Note: the PDK is modified. The flow below ran on ASAP7 with modified .lib files, in which the cells' delays, pin capacitances and power were randomly rescaled. The results are therefore not those of the original ASAP7. The other PDK files (.lef, .gds, wire RC) are unchanged.

===== src/rtl/ctrl_pkg.sv =====
// Shared types and constants for the multicycle control unit: state
// encoding, opcode map and datapath mux select codes.
package ctrl_pkg;

  typedef enum logic [4:0] {
    S_FETCH    = 5'd0,
    S_DECODE   = 5'd1,
    S_R_EXEC   = 5'd2,
    S_R_WB     = 5'd3,
    S_BER      = 5'd4,
    S_MEM_ADDR = 5'd5,
    S_LOAD_RD  = 5'd6,
    S_LOAD_WB  = 5'd7,
    S_STORE    = 5'd8,
    S_SHIFT    = 5'd9,
    S_SHIFT_WB = 5'd10,
    S_LPC_CALC = 5'd11,
    S_LPC_WB   = 5'd12,
    S_SPC_CALC = 5'd13,
    S_SPC_WB   = 5'd14,
    S_LDC      = 5'd15,
    S_ADDC     = 5'd16,
    S_LC       = 5'd17,
    S_TRAP     = 5'd18
  } state_t;

  // Opcodes 0..OP_R_LAST are R-type; OP_ILLEGAL and above trap.
  localparam int OP_R_LAST  = 5;
  localparam int OP_BER     = 6;
  localparam int OP_LPC     = 7;
  localparam int OP_LW      = 8;
  localparam int OP_SW      = 9;
  localparam int OP_SLL     = 10;
  localparam int OP_SRL     = 11;
  localparam int OP_ADDC    = 12;
  localparam int OP_LC      = 13;
  localparam int OP_SPC     = 14;
  localparam int OP_ILLEGAL = 15;

  localparam int ALUA_PC    = 0;
  localparam int ALUA_REG_A = 1;
  localparam int ALUA_SHIFT = 2;
  localparam int ALUA_C     = 3;
  localparam int ALUA_LC    = 4;

  localparam int ALUB_REG_B = 0;
  localparam int ALUB_ONE   = 1;
  localparam int ALUB_IMM   = 2;

  localparam int PCSRC_ALUOUT = 0;
  localparam int PCSRC_ALU    = 1;
  localparam int PCSRC_REG    = 2;

  localparam int SHIN_REG_B = 0;
  localparam int SHIN_IMM   = 1;
  localparam int SHIN_ALU   = 2;

  localparam int SHCTL_NONE  = 0;
  localparam int SHCTL_SHIFT = 1;
  localparam int SHCTL_PASS  = 2;

endpackage


===== src/rtl/multicycle_op_decode.sv =====
// Combinational opcode dispatch: picks the state entered after DECODE and
// flags opcodes outside the legal map.
module multicycle_op_decode
  import ctrl_pkg::*;
#(
  parameter int OP_W = 4
) (
  input  logic [OP_W-1:0] op,
  output state_t          dispatch,
  output logic            illegal
);

  int unsigned op_val;

  always_comb begin
    op_val   = 32'(op);
    illegal  = (op_val >= OP_ILLEGAL);
    dispatch = S_TRAP;
    if (op_val <= OP_R_LAST)                        dispatch = S_R_EXEC;
    else if (op_val == OP_BER)                      dispatch = S_BER;
    else if (op_val == OP_LPC)                      dispatch = S_LPC_CALC;
    else if (op_val == OP_SPC)                      dispatch = S_SPC_CALC;
    else if (op_val == OP_LW || op_val == OP_SW)    dispatch = S_MEM_ADDR;
    else if (op_val == OP_SLL || op_val == OP_SRL)  dispatch = S_SHIFT;
    else if (op_val == OP_ADDC || op_val == OP_LC)  dispatch = S_LDC;
  end

endmodule


===== src/rtl/multicycle_controller.sv =====
// Multicycle control unit: state register, next-state logic and Moore
// output decode for the datapath mux selects and write strobes.
module multicycle_controller
  import ctrl_pkg::*;
#(
  parameter int OP_W      = 4,
  parameter int ALU_SEL_W = 3,
  parameter int SEL_W     = 2
) (
  input  logic                 CLK,
  input  logic                 Reset,
  input  logic [OP_W-1:0]      op,
  input  logic                 mem_ready,
  input  logic                 exc_ack,
  output logic                 mem_req,
  output logic                 ReadAddr,
  output logic                 IRWrite,
  output logic                 PCWrite,
  output logic                 PCWriteCond,
  output logic                 RegWrite,
  output logic                 RegRead,
  output logic                 MemWrite,
  output logic                 MDWrite,
  output logic                 AWrite,
  output logic                 BWrite,
  output logic                 CWrite,
  output logic                 ALUOutWrite,
  output logic                 EPCWrite,
  output logic [ALU_SEL_W-1:0] ALUA,
  output logic [SEL_W-1:0]     ALUB,
  output logic [SEL_W-1:0]     PCSource,
  output logic [SEL_W-1:0]     ShifterInput,
  output logic [SEL_W-1:0]     ShifterControl,
  output logic                 ALUControl,
  output logic                 CSource,
  output logic                 RegDest,
  output logic                 MemToReg,
  output logic                 ShifterLeft,
  output logic                 trap,
  output logic [4:0]           state_o
);

  state_t state, state_next;
  state_t dispatch;
  logic   illegal;
  logic   trap_first;

  multicycle_op_decode #(.OP_W(OP_W)) u_op_decode (
    .op       (op),
    .dispatch (dispatch),
    .illegal  (illegal)
  );

  always_ff @(posedge CLK) begin
    if (Reset) begin
      state      <= S_FETCH;
      trap_first <= 1'b0;
    end else begin
      state      <= state_next;
      trap_first <= (state_next == S_TRAP) && (state != S_TRAP);
    end
  end

  // Memory handshake: mem_req stays high for the whole FETCH/LOAD_RD/STORE
  // visit; the request completes, and the state advances, on the edge
  // closing a cycle in which mem_ready is high. mem_ready is ignored elsewhere.
  always_comb begin
    state_next = state;
    case (state)
      S_FETCH:    if (mem_ready) state_next = S_DECODE;
      S_DECODE:   state_next = illegal ? S_TRAP : dispatch;
      S_R_EXEC:   state_next = S_R_WB;
      S_MEM_ADDR: state_next = (op == OP_W'(OP_LW)) ? S_LOAD_RD : S_STORE;
      S_LOAD_RD:  if (mem_ready) state_next = S_LOAD_WB;
      S_STORE:    if (mem_ready) state_next = S_FETCH;
      S_SHIFT:    state_next = S_SHIFT_WB;
      S_LPC_CALC: state_next = S_LPC_WB;
      S_SPC_CALC: state_next = S_SPC_WB;
      S_LDC:      state_next = (op == OP_W'(OP_ADDC)) ? S_ADDC : S_LC;
      S_TRAP:     if (exc_ack) state_next = S_FETCH;
      default:    state_next = S_FETCH;
    endcase
  end

  always_comb begin
    mem_req        = 1'b0;
    ReadAddr       = 1'b0;
    IRWrite        = 1'b0;
    PCWrite        = 1'b0;
    PCWriteCond    = 1'b0;
    RegWrite       = 1'b0;
    RegRead        = 1'b0;
    MemWrite       = 1'b0;
    MDWrite        = 1'b0;
    AWrite         = 1'b0;
    BWrite         = 1'b0;
    CWrite         = 1'b0;
    ALUOutWrite    = 1'b0;
    EPCWrite       = 1'b0;
    ALUA           = ALU_SEL_W'(ALUA_PC);
    ALUB           = SEL_W'(ALUB_REG_B);
    PCSource       = SEL_W'(PCSRC_ALUOUT);
    ShifterInput   = SEL_W'(SHIN_REG_B);
    ShifterControl = SEL_W'(SHCTL_NONE);
    ALUControl     = 1'b0;
    CSource        = 1'b0;
    RegDest        = 1'b0;
    MemToReg       = 1'b0;
    ShifterLeft    = 1'b0;
    trap           = 1'b0;
    case (state)
      S_FETCH: begin
        mem_req    = 1'b1;
        ALUB       = SEL_W'(ALUB_ONE);
        ALUControl = 1'b1;
        PCSource   = SEL_W'(PCSRC_ALU);
        IRWrite    = mem_ready;
        PCWrite    = mem_ready;
      end
      S_DECODE: begin
        RegRead = 1'b1;
        AWrite  = 1'b1;
        BWrite  = 1'b1;
      end
      S_R_EXEC: begin
        ALUA        = ALU_SEL_W'(ALUA_REG_A);
        ALUB        = SEL_W'(ALUB_ONE);
        ALUOutWrite = 1'b1;
        CWrite      = 1'b1;
      end
      S_BER: begin
        ALUA        = ALU_SEL_W'(ALUA_REG_A);
        ALUB        = SEL_W'(ALUB_ONE);
        PCWriteCond = 1'b1;
      end
      S_MEM_ADDR: begin
        ALUA           = ALU_SEL_W'(ALUA_REG_A);
        ALUB           = SEL_W'(ALUB_IMM);
        ALUControl     = 1'b1;
        ShifterControl = SEL_W'(SHCTL_PASS);
        ALUOutWrite    = 1'b1;
      end
      S_LOAD_RD: begin
        ReadAddr = 1'b1;
        mem_req  = 1'b1;
        MDWrite  = mem_ready;
      end
      S_LOAD_WB: begin
        MemToReg = 1'b1;
        RegWrite = 1'b1;
      end
      S_STORE: begin
        ReadAddr = 1'b1;
        mem_req  = 1'b1;
        MemWrite = 1'b1;
      end
      S_SHIFT: begin
        ALUA           = ALU_SEL_W'(ALUA_SHIFT);
        ALUB           = SEL_W'(ALUB_IMM);
        ALUControl     = 1'b1;
        ShifterInput   = SEL_W'(SHIN_ALU);
        ShifterControl = SEL_W'(SHCTL_SHIFT);
        ShifterLeft    = (op != OP_W'(OP_SRL));
        ALUOutWrite    = 1'b1;
      end
      S_LPC_CALC: begin
        ALUB         = SEL_W'(ALUB_IMM);
        ALUControl   = 1'b1;
        ShifterInput = SEL_W'(SHIN_IMM);
        ALUOutWrite  = 1'b1;
      end
      S_SPC_CALC: begin
        ALUA         = ALU_SEL_W'(ALUA_C);
        ALUB         = SEL_W'(ALUB_IMM);
        ShifterInput = SEL_W'(SHIN_IMM);
        ALUOutWrite  = 1'b1;
      end
      S_SPC_WB: begin
        PCSource = SEL_W'(PCSRC_REG);
        PCWrite  = 1'b1;
      end
      S_LDC: CWrite = 1'b1;
      S_ADDC: begin
        ALUA           = ALU_SEL_W'(ALUA_SHIFT);
        ALUB           = SEL_W'(ALUB_IMM);
        ShifterInput   = SEL_W'(SHIN_IMM);
        ShifterControl = SEL_W'(SHCTL_PASS);
        RegWrite       = 1'b1;
      end
      S_LC: begin
        ALUA           = ALU_SEL_W'(ALUA_LC);
        ALUB           = SEL_W'(ALUB_IMM);
        ShifterInput   = SEL_W'(SHIN_IMM);
        ShifterControl = SEL_W'(SHCTL_PASS);
        RegWrite       = 1'b1;
        PCWrite        = 1'b1;
      end
      S_R_WB, S_SHIFT_WB, S_LPC_WB: RegWrite = 1'b1;
      S_TRAP: begin
        trap     = 1'b1;
        EPCWrite = trap_first;
      end
      default: ;
    endcase
  end

  assign state_o = state;

endmodule


===== config.mk =====
export PLATFORM = asap7
export DESIGN_NAME = multicycle_controller
export DESIGN_NICKNAME = d
export VERILOG_FILES = /design/src/rtl/ctrl_pkg.sv /design/src/rtl/multicycle_op_decode.sv /design/src/rtl/multicycle_controller.sv
export SDC_FILE = /design/constraint.sdc
export NUM_CORES = 1
export LEC_CHECK = 0
export BUFFER_PORTS_ARGS = -buffer_cell BUFx3_ASAP7_75t_R
export CAP_MARGIN = 20
export CORE_MARGIN = 0.5
export CORE_UTILIZATION = 45
export CORNER = WC
export CTS_CLUSTER_SIZE = 16
export DETAILED_ROUTE_END_ITERATION = 8
export PLACE_DENSITY = 0.72
export RECOVER_POWER = 50
export SYNTH_ARGS = -nofsm -noshare
export SYNTH_HDL_FRONTEND = slang
export SYNTH_SLANG_ARGS = --single-unit
export WC_NLDM_LIB_FILES = /design/modified/asap7sc7p5t_AO_RVT_SS_nldm_211120.lib /design/modified/asap7sc7p5t_INVBUF_RVT_SS_nldm_220122.lib /design/modified/asap7sc7p5t_OA_RVT_SS_nldm_211120.lib /design/modified/asap7sc7p5t_SIMPLE_RVT_SS_nldm_211120.lib /design/modified/asap7sc7p5t_SEQ_RVT_SS_nldm_220123.lib

===== constraint.sdc =====
# times in ps, capacitances in fF
create_clock -name CLK -period 370 [get_ports CLK]
set_clock_uncertainty 15 [all_clocks]
set_input_delay 0 -clock CLK [delete_from_list [all_inputs] [get_ports CLK]]
set_output_delay 0 -clock CLK [all_outputs]
set_load 1 [all_outputs]

===== asap7_excerpts/config.mk =====
# From asap7/config.mk (excerpt)
# The design's config.mk overrides what is set with ?=.
export DONT_USE_CELLS          = *x1p*_ASAP7* *xp*_ASAP7*
export DONT_USE_CELLS          += SDF* ICG*
export MIN_ROUTING_LAYER       ?= M2
export MIN_CLK_ROUTING_LAYER   ?= M4
export MAX_ROUTING_LAYER       ?= M7

===== asap7_excerpts/tech.lef =====
# From asap7/lef/asap7_tech_1x_201209.lef (excerpt)
LAYER M1
  TYPE ROUTING ;
  DIRECTION VERTICAL ;
  PITCH 0.036 ;
  WIDTH 0.018 ;
END M1
LAYER M2
  TYPE ROUTING ;
  DIRECTION HORIZONTAL ;
  WIDTH 0.018 ;
  PITCH 0.045 0.036 ;
END M2
LAYER M3
  TYPE ROUTING ;
  DIRECTION VERTICAL ;
  PITCH 0.036 ;
  WIDTH 0.018 ;
END M3
LAYER M4
  TYPE ROUTING ;
  DIRECTION HORIZONTAL ;
  PITCH 0.048 ;
  WIDTH 0.024 ;
END M4
LAYER M5
  TYPE ROUTING ;
  DIRECTION VERTICAL ;
  PITCH 0.048 ;
  WIDTH 0.024 ;
END M5
LAYER M6
  TYPE ROUTING ;
  DIRECTION HORIZONTAL ;
  PITCH 0.064 ;
  WIDTH 0.032 ;
END M6
LAYER M7
  TYPE ROUTING ;
  DIRECTION VERTICAL ;
  PITCH 0.064 ;
  WIDTH 0.032 ;
  TYPE ROUTING ;
  DIRECTION VERTICAL ;
END M7
# From asap7/lef/asap7sc7p5t_28_R_1x_220121a.lef (excerpt)
SITE asap7sc7p5t
  CLASS CORE ;
  SIZE 0.054 BY 0.270 ;
END asap7sc7p5t

===== asap7_excerpts/setRC.tcl =====
# From asap7/setRC.tcl (excerpt)
# kohm/um and fF/um, for estimates until the routed wires are extracted.
set_layer_rc -layer M2 -resistance 4.62311E-02 -capacitance 1.84542E-01
set_layer_rc -layer M3 -resistance 3.63251E-02 -capacitance 1.53955E-01
set_layer_rc -layer M4 -resistance 2.03083E-02 -capacitance 1.89434E-01
set_layer_rc -layer M5 -resistance 1.93005E-02 -capacitance 1.71593E-01
set_layer_rc -layer M6 -resistance 1.18619E-02 -capacitance 1.76146E-01
set_layer_rc -layer M7 -resistance 1.25311E-02 -capacitance 1.47030E-01
set_wire_rc -signal -resistance 3.23151E-02 -capacitance 1.73323E-01
set_wire_rc -clock -resistance 5.13971E-02 -capacitance 1.44549E-01

===== asap7_excerpts/modified/cells.lib =====
/* modified .lib: these are not the original PDK's values */
/* An excerpt, not the whole library; the values are the modified ones that the flow read. It holds,
   for a selection of cell families, the type with the most total area after synthesis. Some cells
   of the worst setup path after synthesis are included. Delay tables are given for some arcs of
   that path, cut to the rows and columns near its slews and loads. Of an arc's conditions, only
   those that set its delay on the path are kept. The other tables are samples, cut to their first
   index points. All files have the units and conditions of the first. Everything else is left out.
   */
/* /design/modified/asap7sc7p5t_AO_RVT_SS_nldm_211120.lib (modified) */
library (asap7sc7p5t_AO_RVT_SS_nldm_211120) {
  delay_model : table_lookup;
  capacitive_load_unit (1,ff);
  leakage_power_unit : "1pW";
  time_unit : "1ps";
  voltage_unit : "1V";
  nom_voltage : 0.63;
  lu_table_template (delay_template_7x7_x1) {
    variable_1 : input_net_transition;
    variable_2 : total_output_net_capacitance;
  }
  cell (AO32x1_ASAP7_75t_R) {
    area : 0.11664;
    leakage_power () {
      value : 833.383;
    }
    pin (Y) {
      direction : output;
      function : "(A1 * A2 * A3) + (B1 * B2)";
      max_capacitance : 46.08;
      timing () {
        related_pin : "A1";
        timing_sense : positive_unate;
        timing_type : combinational;
        cell_rise (delay_template_7x7_x1) {
          index_1 ("5, 10");
          index_2 ("0.72, 1.44, 2.88");
          values ( \
            "24.3182, 28.738, 36.4635", \
            "25.3412, 29.7724, 37.4716" \
          );
        }
      }
    }
    pin (A1) {
      direction : input;
      capacitance : 0.494997;
    }
    pin (A2) {
      direction : input;
      capacitance : 0.405825;
    }
    pin (A3) {
      direction : input;
      capacitance : 0.457023;
    }
    pin (B1) {
      direction : input;
      capacitance : 0.440316;
    }
    pin (B2) {
      direction : input;
      capacitance : 0.39548;
    }
  }
}
/* /design/modified/asap7sc7p5t_INVBUF_RVT_SS_nldm_220122.lib (modified) */
library (asap7sc7p5t_INVBUF_RVT_SS_nldm_211120) {
  lu_table_template (delay_template_7x7_x1) {
    variable_1 : input_net_transition;
    variable_2 : total_output_net_capacitance;
  }
  cell (BUFx2_ASAP7_75t_R) {
    area : 0.0729;
    leakage_power () {
      value : 1131.54;
    }
    pin (Y) {
      direction : output;
      function : "A";
      max_capacitance : 92.16;
    }
    pin (A) {
      direction : input;
      capacitance : 0.49637;
    }
  }
  cell (BUFx6f_ASAP7_75t_R) {
    area : 0.1458;
    pin (Y) {
      direction : output;
      function : "A";
      max_capacitance : 184.32;
      timing () {
        related_pin : "A";
        timing_sense : positive_unate;
        timing_type : combinational;
        cell_rise (delay_template_7x7_x1) {
          index_1 ("10, 20, 40");
          index_2 ("2.88, 5.76");
          values ( \
            "26.6981, 31.2824", \
            "31.0475, 35.5173", \
            "38.8884, 43.3298" \
          );
        }
      }
    }
    pin (A) {
      direction : input;
      capacitance : 1.09686;
    }
  }
  cell (INVx1_ASAP7_75t_R) {
    area : 0.04374;
    leakage_power () {
      value : 452.581;
    }
    pin (Y) {
      direction : output;
      function : "!A";
      max_capacitance : 46.08;
      timing () {
        related_pin : "A";
        timing_sense : negative_unate;
        timing_type : combinational;
        cell_rise (delay_template_7x7_x1) {
          index_1 ("5, 10");
          index_2 ("0.72, 1.44, 2.88");
          values ( \
            "8.04818, 11.8449, 19.3417", \
            "9.48146, 13.3043, 20.8098" \
          );
        }
      }
    }
    pin (A) {
      direction : input;
      capacitance : 0.538252;
    }
  }
}
/* /design/modified/asap7sc7p5t_OA_RVT_SS_nldm_211120.lib (modified) */
library (asap7sc7p5t_OA_RVT_SS_nldm_211120) {
  lu_table_template (delay_template_7x7_x1) {
    variable_1 : input_net_transition;
    variable_2 : total_output_net_capacitance;
  }
  power_lut_template (power_template_7x7_x1) {
    variable_1 : input_transition_time;
    variable_2 : total_output_net_capacitance;
  }
  cell (OA21x2_ASAP7_75t_R) {
    area : 0.10206;
    leakage_power () {
      value : 1647.15;
    }
    pin (Y) {
      direction : output;
      function : "(A1 * B) + (A2 * B)";
      max_capacitance : 92.16;
      internal_power () {
        related_pin : "B";
        when : "(!A1 * A2)";
        rise_power (power_template_7x7_x1) {
          index_1 ("5, 10, 20");
          index_2 ("1.44, 2.88, 5.76");
          values ( \
            "0.156926, 0.163819, 0.170242", \
            "0.15473, 0.161381, 0.167914", \
            "0.151022, 0.157044, 0.163568" \
          );
        }
      }
    }
    pin (A1) {
      direction : input;
      capacitance : 0.538655;
    }
    pin (A2) {
      direction : input;
      capacitance : 0.57007;
    }
    pin (B) {
      direction : input;
      capacitance : 0.558188;
    }
  }
  cell (OA31x2_ASAP7_75t_R) {
    area : 0.2187;
    pin (Y) {
      direction : output;
      function : "(A1 * B1) + (A2 * B1) + (A3 * B1)";
      max_capacitance : 92.16;
      timing () {
        related_pin : "B1";
        timing_sense : positive_unate;
        timing_type : combinational;
        when : "(A1 * !A2 * !A3)";
        cell_rise (delay_template_7x7_x1) {
          index_1 ("10, 20");
          index_2 ("1.44, 2.88");
          values ( \
            "45.6183, 52.6101", \
            "48.5454, 55.5532" \
          );
        }
      }
    }
    pin (A1) {
      direction : input;
      capacitance : 0.862208;
    }
    pin (A2) {
      direction : input;
      capacitance : 0.866679;
    }
    pin (A3) {
      direction : input;
      capacitance : 1.05429;
    }
    pin (B1) {
      direction : input;
      capacitance : 0.489466;
    }
  }
}
/* /design/modified/asap7sc7p5t_SIMPLE_RVT_SS_nldm_211120.lib (modified) */
library (asap7sc7p5t_SIMPLE_RVT_SS_nldm_211120) {
  lu_table_template (delay_template_7x7_x1) {
    variable_1 : input_net_transition;
    variable_2 : total_output_net_capacitance;
  }
  power_lut_template (power_template_7x7_x1) {
    variable_1 : input_transition_time;
    variable_2 : total_output_net_capacitance;
  }
  cell (AND2x4_ASAP7_75t_R) {
    area : 0.1458;
    pin (Y) {
      direction : output;
      function : "(A * B)";
      max_capacitance : 184.32;
      timing () {
        related_pin : "B";
        timing_sense : positive_unate;
        timing_type : combinational;
        cell_rise (delay_template_7x7_x1) {
          index_1 ("20, 40");
          index_2 ("2.88, 5.76");
          values ( \
            "22.5125, 26.4911", \
            "26.8866, 30.8575" \
          );
        }
      }
    }
    pin (A) {
      direction : input;
      capacitance : 0.752722;
    }
    pin (B) {
      direction : input;
      capacitance : 0.72275;
    }
  }
  cell (AND3x1_ASAP7_75t_R) {
    area : 0.08748;
    leakage_power () {
      value : 784.056;
    }
    pin (Y) {
      direction : output;
      function : "(A * B * C)";
      max_capacitance : 46.08;
      internal_power () {
        related_pin : "C";
        rise_power (power_template_7x7_x1) {
          index_1 ("5, 10");
          index_2 ("0.72, 1.44");
          values ( \
            "0.075117, 0.0779084", \
            "0.0733244, 0.0760537" \
          );
        }
      }
    }
    pin (A) {
      direction : input;
      capacitance : 0.433448;
    }
    pin (B) {
      direction : input;
      capacitance : 0.403795;
    }
    pin (C) {
      direction : input;
      capacitance : 0.403171;
    }
  }
  cell (MAJx2_ASAP7_75t_R) {
    area : 0.13122;
    leakage_power () {
      value : 1264.61;
    }
    pin (Y) {
      direction : output;
      function : "(A * B) + (A * C) + (B * C)";
      max_capacitance : 92.16;
      timing () {
        related_pin : "A";
        timing_sense : positive_unate;
        timing_type : combinational;
        cell_rise (delay_template_7x7_x1) {
          index_1 ("5, 10, 20");
          index_2 ("1.44, 2.88, 5.76");
          values ( \
            "28.8561, 34.2155, 43.4965", \
            "30.2442, 35.5887, 44.881", \
            "33.1536, 38.4864, 47.761" \
          );
        }
      }
    }
    pin (A) {
      direction : input;
      capacitance : 0.578115;
    }
    pin (B) {
      direction : input;
      capacitance : 1.08808;
    }
    pin (C) {
      direction : input;
      capacitance : 0.917926;
    }
  }
  cell (NAND2x1_ASAP7_75t_R) {
    area : 0.08748;
    leakage_power () {
      value : 805.721;
    }
    pin (Y) {
      direction : output;
      function : "(!A) + (!B)";
      max_capacitance : 46.08;
      timing () {
        related_pin : "A";
        timing_sense : negative_unate;
        timing_type : combinational;
        cell_rise (delay_template_7x7_x1) {
          index_1 ("5, 10, 20");
          index_2 ("0.72, 1.44, 2.88");
          values ( \
            "13.1337, 17.2982, 25.4518", \
            "14.5763, 18.7766, 26.964", \
            "17.6803, 21.8551, 30.0428" \
          );
        }
      }
    }
    pin (A) {
      direction : input;
      capacitance : 0.906401;
    }
    pin (B) {
      direction : input;
      capacitance : 0.905955;
    }
  }
  cell (NOR2x1_ASAP7_75t_R) {
    area : 0.08748;
    leakage_power () {
      value : 635.689;
    }
    pin (Y) {
      direction : output;
      function : "(!A * !B)";
      max_capacitance : 46.08;
      timing () {
        related_pin : "A";
        timing_sense : negative_unate;
        timing_type : combinational;
        cell_rise (delay_template_7x7_x1) {
          index_1 ("5, 10, 20");
          index_2 ("0.72, 1.44");
          values ( \
            "14.0841, 18.7807", \
            "15.7326, 20.464", \
            "18.5862, 23.353" \
          );
        }
      }
    }
    pin (A) {
      direction : input;
      capacitance : 0.940205;
    }
    pin (B) {
      direction : input;
      capacitance : 0.955654;
    }
  }
  cell (OR5x1_ASAP7_75t_R) {
    area : 0.11664;
    leakage_power () {
      value : 645.99;
    }
    pin (Y) {
      direction : output;
      function : "(A) + (B) + (C) + (D) + (E)";
      max_capacitance : 46.08;
      timing () {
        related_pin : "A";
        timing_sense : positive_unate;
        timing_type : combinational;
        cell_rise (delay_template_7x7_x1) {
          index_1 ("5, 10");
          index_2 ("0.72, 1.44");
          values ( \
            "26.3556, 32.0078", \
            "28.3506, 34.0081" \
          );
        }
      }
    }
    pin (A) {
      direction : input;
      capacitance : 0.49755;
    }
    pin (B) {
      direction : input;
      capacitance : 0.447781;
    }
    pin (C) {
      direction : input;
      capacitance : 0.44619;
    }
    pin (D) {
      direction : input;
      capacitance : 0.447508;
    }
    pin (E) {
      direction : input;
      capacitance : 0.48582;
    }
  }
  cell (TIELOx1_ASAP7_75t_R) {
    area : 0.04374;
    leakage_power () {
      value : 0.893785;
    }
    pin (L) {
      direction : output;
      function : "0";
    }
  }
  cell (XNOR2x2_ASAP7_75t_R) {
    area : 0.16038;
    leakage_power () {
      value : 1344.78;
    }
    pin (Y) {
      direction : output;
      function : "(A * B) + (!A * !B)";
      max_capacitance : 92.16;
      timing () {
        related_pin : "A";
        timing_sense : positive_unate;
        timing_type : combinational;
        when : "B";
        cell_rise (delay_template_7x7_x1) {
          index_1 ("5, 10, 20");
          index_2 ("1.44, 2.88, 5.76");
          values ( \
            "35.7707, 42.3723, 53.7785", \
            "37.2553, 43.8591, 55.2665", \
            "40.1811, 46.7728, 58.1838" \
          );
        }
      }
    }
    pin (A) {
      direction : input;
      capacitance : 0.730775;
    }
    pin (B) {
      direction : input;
      capacitance : 0.695621;
    }
  }
}
/* /design/modified/asap7sc7p5t_SEQ_RVT_SS_nldm_220123.lib (modified) */
library (asap7sc7p5t_SEQ_RVT_SS_nldm_220123) {
  lu_table_template (delay_template_7x7) {
    variable_1 : input_net_transition;
    variable_2 : total_output_net_capacitance;
  }
  power_lut_template (passive_power_template_7x1) {
    variable_1 : input_transition_time;
  }
  cell (DFFHQNx1_ASAP7_75t_R) {
    area : 0.2916;
    leakage_power () {
      value : 1416.71;
    }
    pin (QN) {
      direction : output;
      function : "IQN";
      max_capacitance : 46.08;
      timing () {
        related_pin : "CLK";
        timing_sense : non_unate;
        timing_type : rising_edge;
        cell_rise (delay_template_7x7) {
          index_1 ("5, 10, 20");
          index_2 ("0.72, 1.44");
          values ( \
            "71.6492, 79.5961", \
            "73.5285, 81.47", \
            "77.3559, 85.2923" \
          );
        }
      }
    }
    pin (CLK) {
      direction : input;
      capacitance : 0.482369;
      internal_power () {
        when : "(!D * !QN)";
        fall_power (passive_power_template_7x1) {
          index_1 ("5, 10");
          values ( \
            "0.383607, 0.381819" \
          );
        }
      }
    }
    pin (D) {
      direction : input;
      capacitance : 0.566704;
    }
    ff (IQN,IQNN) {
      clocked_on : "CLK";
      next_state : "!D";
    }
  }
}

(results with the modified .lib)
=== Cells and area after synthesis, for the excerpt's cell types ===
{| class="wikitable"
|+ Cells by type
! cell !! count !! area (µm²)
|-
| DFFHQNx1 || 6 || 1.750
|-
| AND3x1 || 18 || 1.575
|-
| OA21x2 || 13 || 1.327
|-
| BUFx2 || 17 || 1.239
|-
| AO32x1 || 6 || 0.700
|-
| OA31x2 || 3 || 0.656
|-
| INVx1 || 11 || 0.481
|-
| NAND2x1 || 5 || 0.437
|-
| NOR2x1 || 5 || 0.437
|-
| OR5x1 || 2 || 0.233
|-
| XNOR2x2 || 1 || 0.160
|-
| AND2x4 || 1 || 0.146
|-
| BUFx6f || 1 || 0.146
|-
| MAJx2 || 1 || 0.131
|-
| TIELOx1 || 1 || 0.044
|-
| types not in the excerpt (14) || 43 || 4.345
|-
| total || 134 || 13.807
|}

=== Worst setup path after synthesis, arc by arc ===
Ideal clock, no wire load.

* Path kind: reg2reg
* Clock arrival at the launching flip-flop: 0.0 ps

{| class="wikitable"
|+ Arcs
! cell !! pins !! edges !! input slew (ps) !! fanout !! load (fF) !! cell delay (ps)
|-
| DFFHQNx1 || CLK->QN || rise->rise || 0.0 || 1 || 1.10 || 73.9
|-
| BUFx6f || A->Y || rise->rise || 35.2 || 9 || 4.76 || 39.9
|-
| AND2x4 || B->Y || rise->rise || 21.6 || 7 || 3.09 || 23.2
|-
| AND4x2 || D->Y || rise->rise || 14.4 || 1 || 2.13 || 41.0
|-
| BUFx12f || A->Y || rise->rise || 23.0 || 9 || 4.82 || 31.9
|-
| OA31x2 || B1->Y || rise->rise || 15.5 || 1 || 0.85 || 44.4
|-
| OA31x2 || A1->Y || rise->rise || 19.2 || 1 || 0.57 || 44.0
|}

* Arrival: 298.2 ps
* Data required time: 324.5 ps
* Setup slack: 26.3 ps

(results with the modified .lib)
==> results <==
- The run finished, with violations left.
- The final reports fail on negative setup slack.
- The final cycle utilization of the critical path is 106%.
- After routing the design area is 21.3 um^2.
- For this run, the top clock speed supported by timing is 2.55 GHz.
- In this run the worst path has a maximum fanout of 6.
- Internal power comes to 78.2 uW.
- The total wire length after detailed routing is 366 um.
- In the synthesized netlist the dominant register cell turns out to be DFFHQNx1_ASAP7_75t_R.
- The residual DRC count is 0.
- At the worst endpoint, the arrival time is 377 ps.
- The share of async-settable or async-resettable flops after synthesis is 0%.
- The clock latency on the worst-skew pair is 63 ps.
- The share of the yosys chip area belonging to registers is 12.7%.
- The sum of negative setup slack is -148 ps.
- The cell row count is 20.
- The number of buffers created by CTS is 3.
- 44 I/O pins were placed.
- The static leakage power is 0.221 uW.
- In this design, the stage delay of the slowest critical-path cell is 116 ps.
- The largest net degree at the start of global routing is 11.
- Setup slack on the critical path of the routed design comes to -22.2 ps.
- Setup repair after global routing could not meet its margin everywhere.
- The critical path class is reg -> out.
- The post-route netlist has 64.0% of its cells at a drive strength greater than 1.
- The horizontal die dimension is 6.54 um.
- The clock power share is 12.4%.
- For this run, the number of Yosys warnings is 1.
- The count of antenna diodes in the layout is 0.
- In this run, flip-flops and latches consume 14.9% of the power.
- The final-report hold violation count was 0.
- The power density normalized to cell area is 5350 nW/um^2.
- Hold is met by 15.9 ps.
- The count of buffers added on input and output ports is 41.
- The total via count in the routed design is 1505.
- The instance area at placement is 18.2 um^2.
- After clock tree synthesis, the clock-pin slew on the worst setup and hold paths is 23 ps.
- The count of placed standard cells including taps is 211.
- Across the VDD grid, the largest voltage drop is 0.00333 V.
- The switching part of the total power is 31.1%.
- The min-delay analysis places its worst path in the category in -> reg.
- The sort of element at the start of the critical path is a register.
- The die extent in y is 6.54 um.
- The die covers 42.8 um^2.
- After detailed routing, the average wire length per cell comes to 1.54 um.
- In this run, distinct cell masters in the synthesized netlist total 29.
- The longest clock path from root to sink contains 2 buffers.
- Detailed placement ended at an HPWL of 271 um.
- The length of the first detailed-routing pass in iterations is 3.
- The clock tree from TritonCTS is built.
- Synthesis inferred 6 register bits.
- Clock tree synthesis found a total of 6 sinks.
- The overall global routing resource usage is 10.2%.
- Compared with the post-synthesis result, the final layout area differs by 54.0%.
- The initial detailed-routing violation count is 30.
- A synthesized cell averages 0.103 um^2.
- The netlist area before placement is 13.8 um^2.
- The first-pass GRT wire length is 567 um.
- The number of instances in the synthesized netlist is 134.
- The remaining global-route overflow is 0.
- The endpoint kind of the worst setup timing path is a primary output.
- The net count of the finished layout is 207.
- Across the run, the number of max-cap violations was 0.
- The transition at the pin with the smallest max-transition slack is 94.8 ps.
- Routability-driven placement finished with a final weighted congestion of 0.476.
- The buffer cell driving the clock tree root is BUFx2_ASAP7_75t_R.
- The analysis attributes to net switching a power of 35.3 uW.
- The via count of the first global-routing pass came to 1360.
- The placeable core region is 29.5 um^2.
- The count of H-tree levels built during CTS is 1.
- The time the final worst path needs with I/O delays and setup is 392 ps.
- Measured against its own limit, the worst slew margin works out to 70.4%.
- The mean number of vias per cell is 6.35.
- The final cell count without fillers is 237.
- Setup violations remaining at the end of the flow were counted as 18.
- The part of the power in combinational logic is 72.7%.
- The effective utilization at floorplan is 46.9%.
- The count of nets left with antenna violations once routing finished came out at 0.
- The number of max-slew violations in the final report is 0.
- At the worst endpoint, the required time is 355 ps.
- Traced cell by cell, the critical path runs through BUFx3, XNOR2x2, AO32x1, AND2x2, BUFx6f.
- The largest individual stage delay along the critical path comes from the cell DFFHQNx1_ASAP7_75t_R.
==> final timing paths <==
path                            cells past startpoint         end        from  slack (ps)
worst max-delay path                                5  ALUControl  state_o[0]         -22
worst min register to register                      4  state_o[3]  state_o[2]         156
worst min-delay path                                5  state_o[4]     exc_ack          16
worst max register to register                      6  state_o[2]  state_o[0]           4
==> stage by stage <==
stage | setup WS (ps) | total power (uW) | utilization (%)
after floorplan | 26.3 | 60.3 | -
after global placement | 23.0 | 81.0 | 61.7
after detailed placement | 16.9 | 81.5 | 61.7
after CTS | -17.1 | 107 | 69.4
after global routing | -29.7 | 117 | 72.2
final | -22.2 | 114 | 72.2
==> cell type report <==
cell class | count | area [um^2]
tie cells | 2 | 0.0875
inverters | 14 | 0.671
repair buffers | 79 | 7.48
multi-input cells | 93 | 9.89
fillers | 166 | 8.19
flip-flops and latches | 6 | 1.75
clock buffers | 3 | 0.219
well taps | 40 | 1.17
==> registers in the layout, summed over array words and instances (netlist names) <==
name	flops
state_o	5
trap_first	1
==> critical path: cells and delay by family (launching register included) <==
family | cells | cell delay [ps]
AO/OA/AOI/OAI | 1 | 31
buffers and inverters | 2 | 85
AND/OR/NAND/NOR | 1 | 21
XOR/XNOR | 1 | 60
flip-flops | 1 | 116
==> routing by layer <==
layer	wire length (um)	up-vias	track usage [%]
M1	-	590	-
M2	117	768	20.6
M3	196	119	23.2
M4	36	28	1.60
M5	16	0	3.60
M6	0	0	0
M7	0	-	0
==> synthesized netlist by cell type (5+ instances only) <==
master / number / area share, %
AND4x1_ASAP7_75t_R: 8 / 5.9
NAND2x1_ASAP7_75t_R: 5 / 3.2
AND2x2_ASAP7_75t_R: 14 / 8.9
BUFx2_ASAP7_75t_R: 17 / 9.0
OA21x2_ASAP7_75t_R: 13 / 9.6
INVx1_ASAP7_75t_R: 11 / 3.5
AND3x1_ASAP7_75t_R: 18 / 11
AO32x1_ASAP7_75t_R: 6 / 5.1
AO21x1_ASAP7_75t_R: 5 / 3.2
NOR2x1_ASAP7_75t_R: 5 / 3.2
DFFHQNx1_ASAP7_75t_R: 6 / 13
==> logic make-up after synthesis <==
kind of cell / share of synthesized area (%)
and+or+nand+nor: 38.9
DFF: 12.7
other: 0.317
AOI/OAI and AO/OA: 27.6
adders and majority gates: 0.950
buffers and inverters: 17.3
xor gates and xnor gates: 2.32
==> placed cells by master (no fill, tap or decap), drive strengths merged, types with 2 or more instances in the layout <==
cell	count
OA21	13
NOR2	5
AND2	15
AO21	5
OR2	2
TIELO	2
DFFHQN	6
AO32	6
AND4	9
OAI22	2
OR4	2
BUF	82
INV	14
NAND2	5
OA31	3
AND3	18
OR5	2
==> power by group through the flow <==
stage	Combinational, uW	Sequential (uW)	Clock (uW)
2_1_floorplan	44.0	16.3	0
3_3_place_gp	63.4	17.6	0
3_5_place_dp	63.9	17.6	0
4_1_cts	76.0	16.7	13.9
5_1_grt	85.2	17.0	15.0
6_report	82.7	16.9	14.2
==> timing repair <==
item	in CTS	in global routing
setup endpoints to repair	15	22
pin swaps	10	10
cloned	0	0
setup buffers	11	4
endpoints found under the hold margin	6	0
gates resized for setup	13	10
hold buffers	9	0
Power figures use the tool's default switching activity.
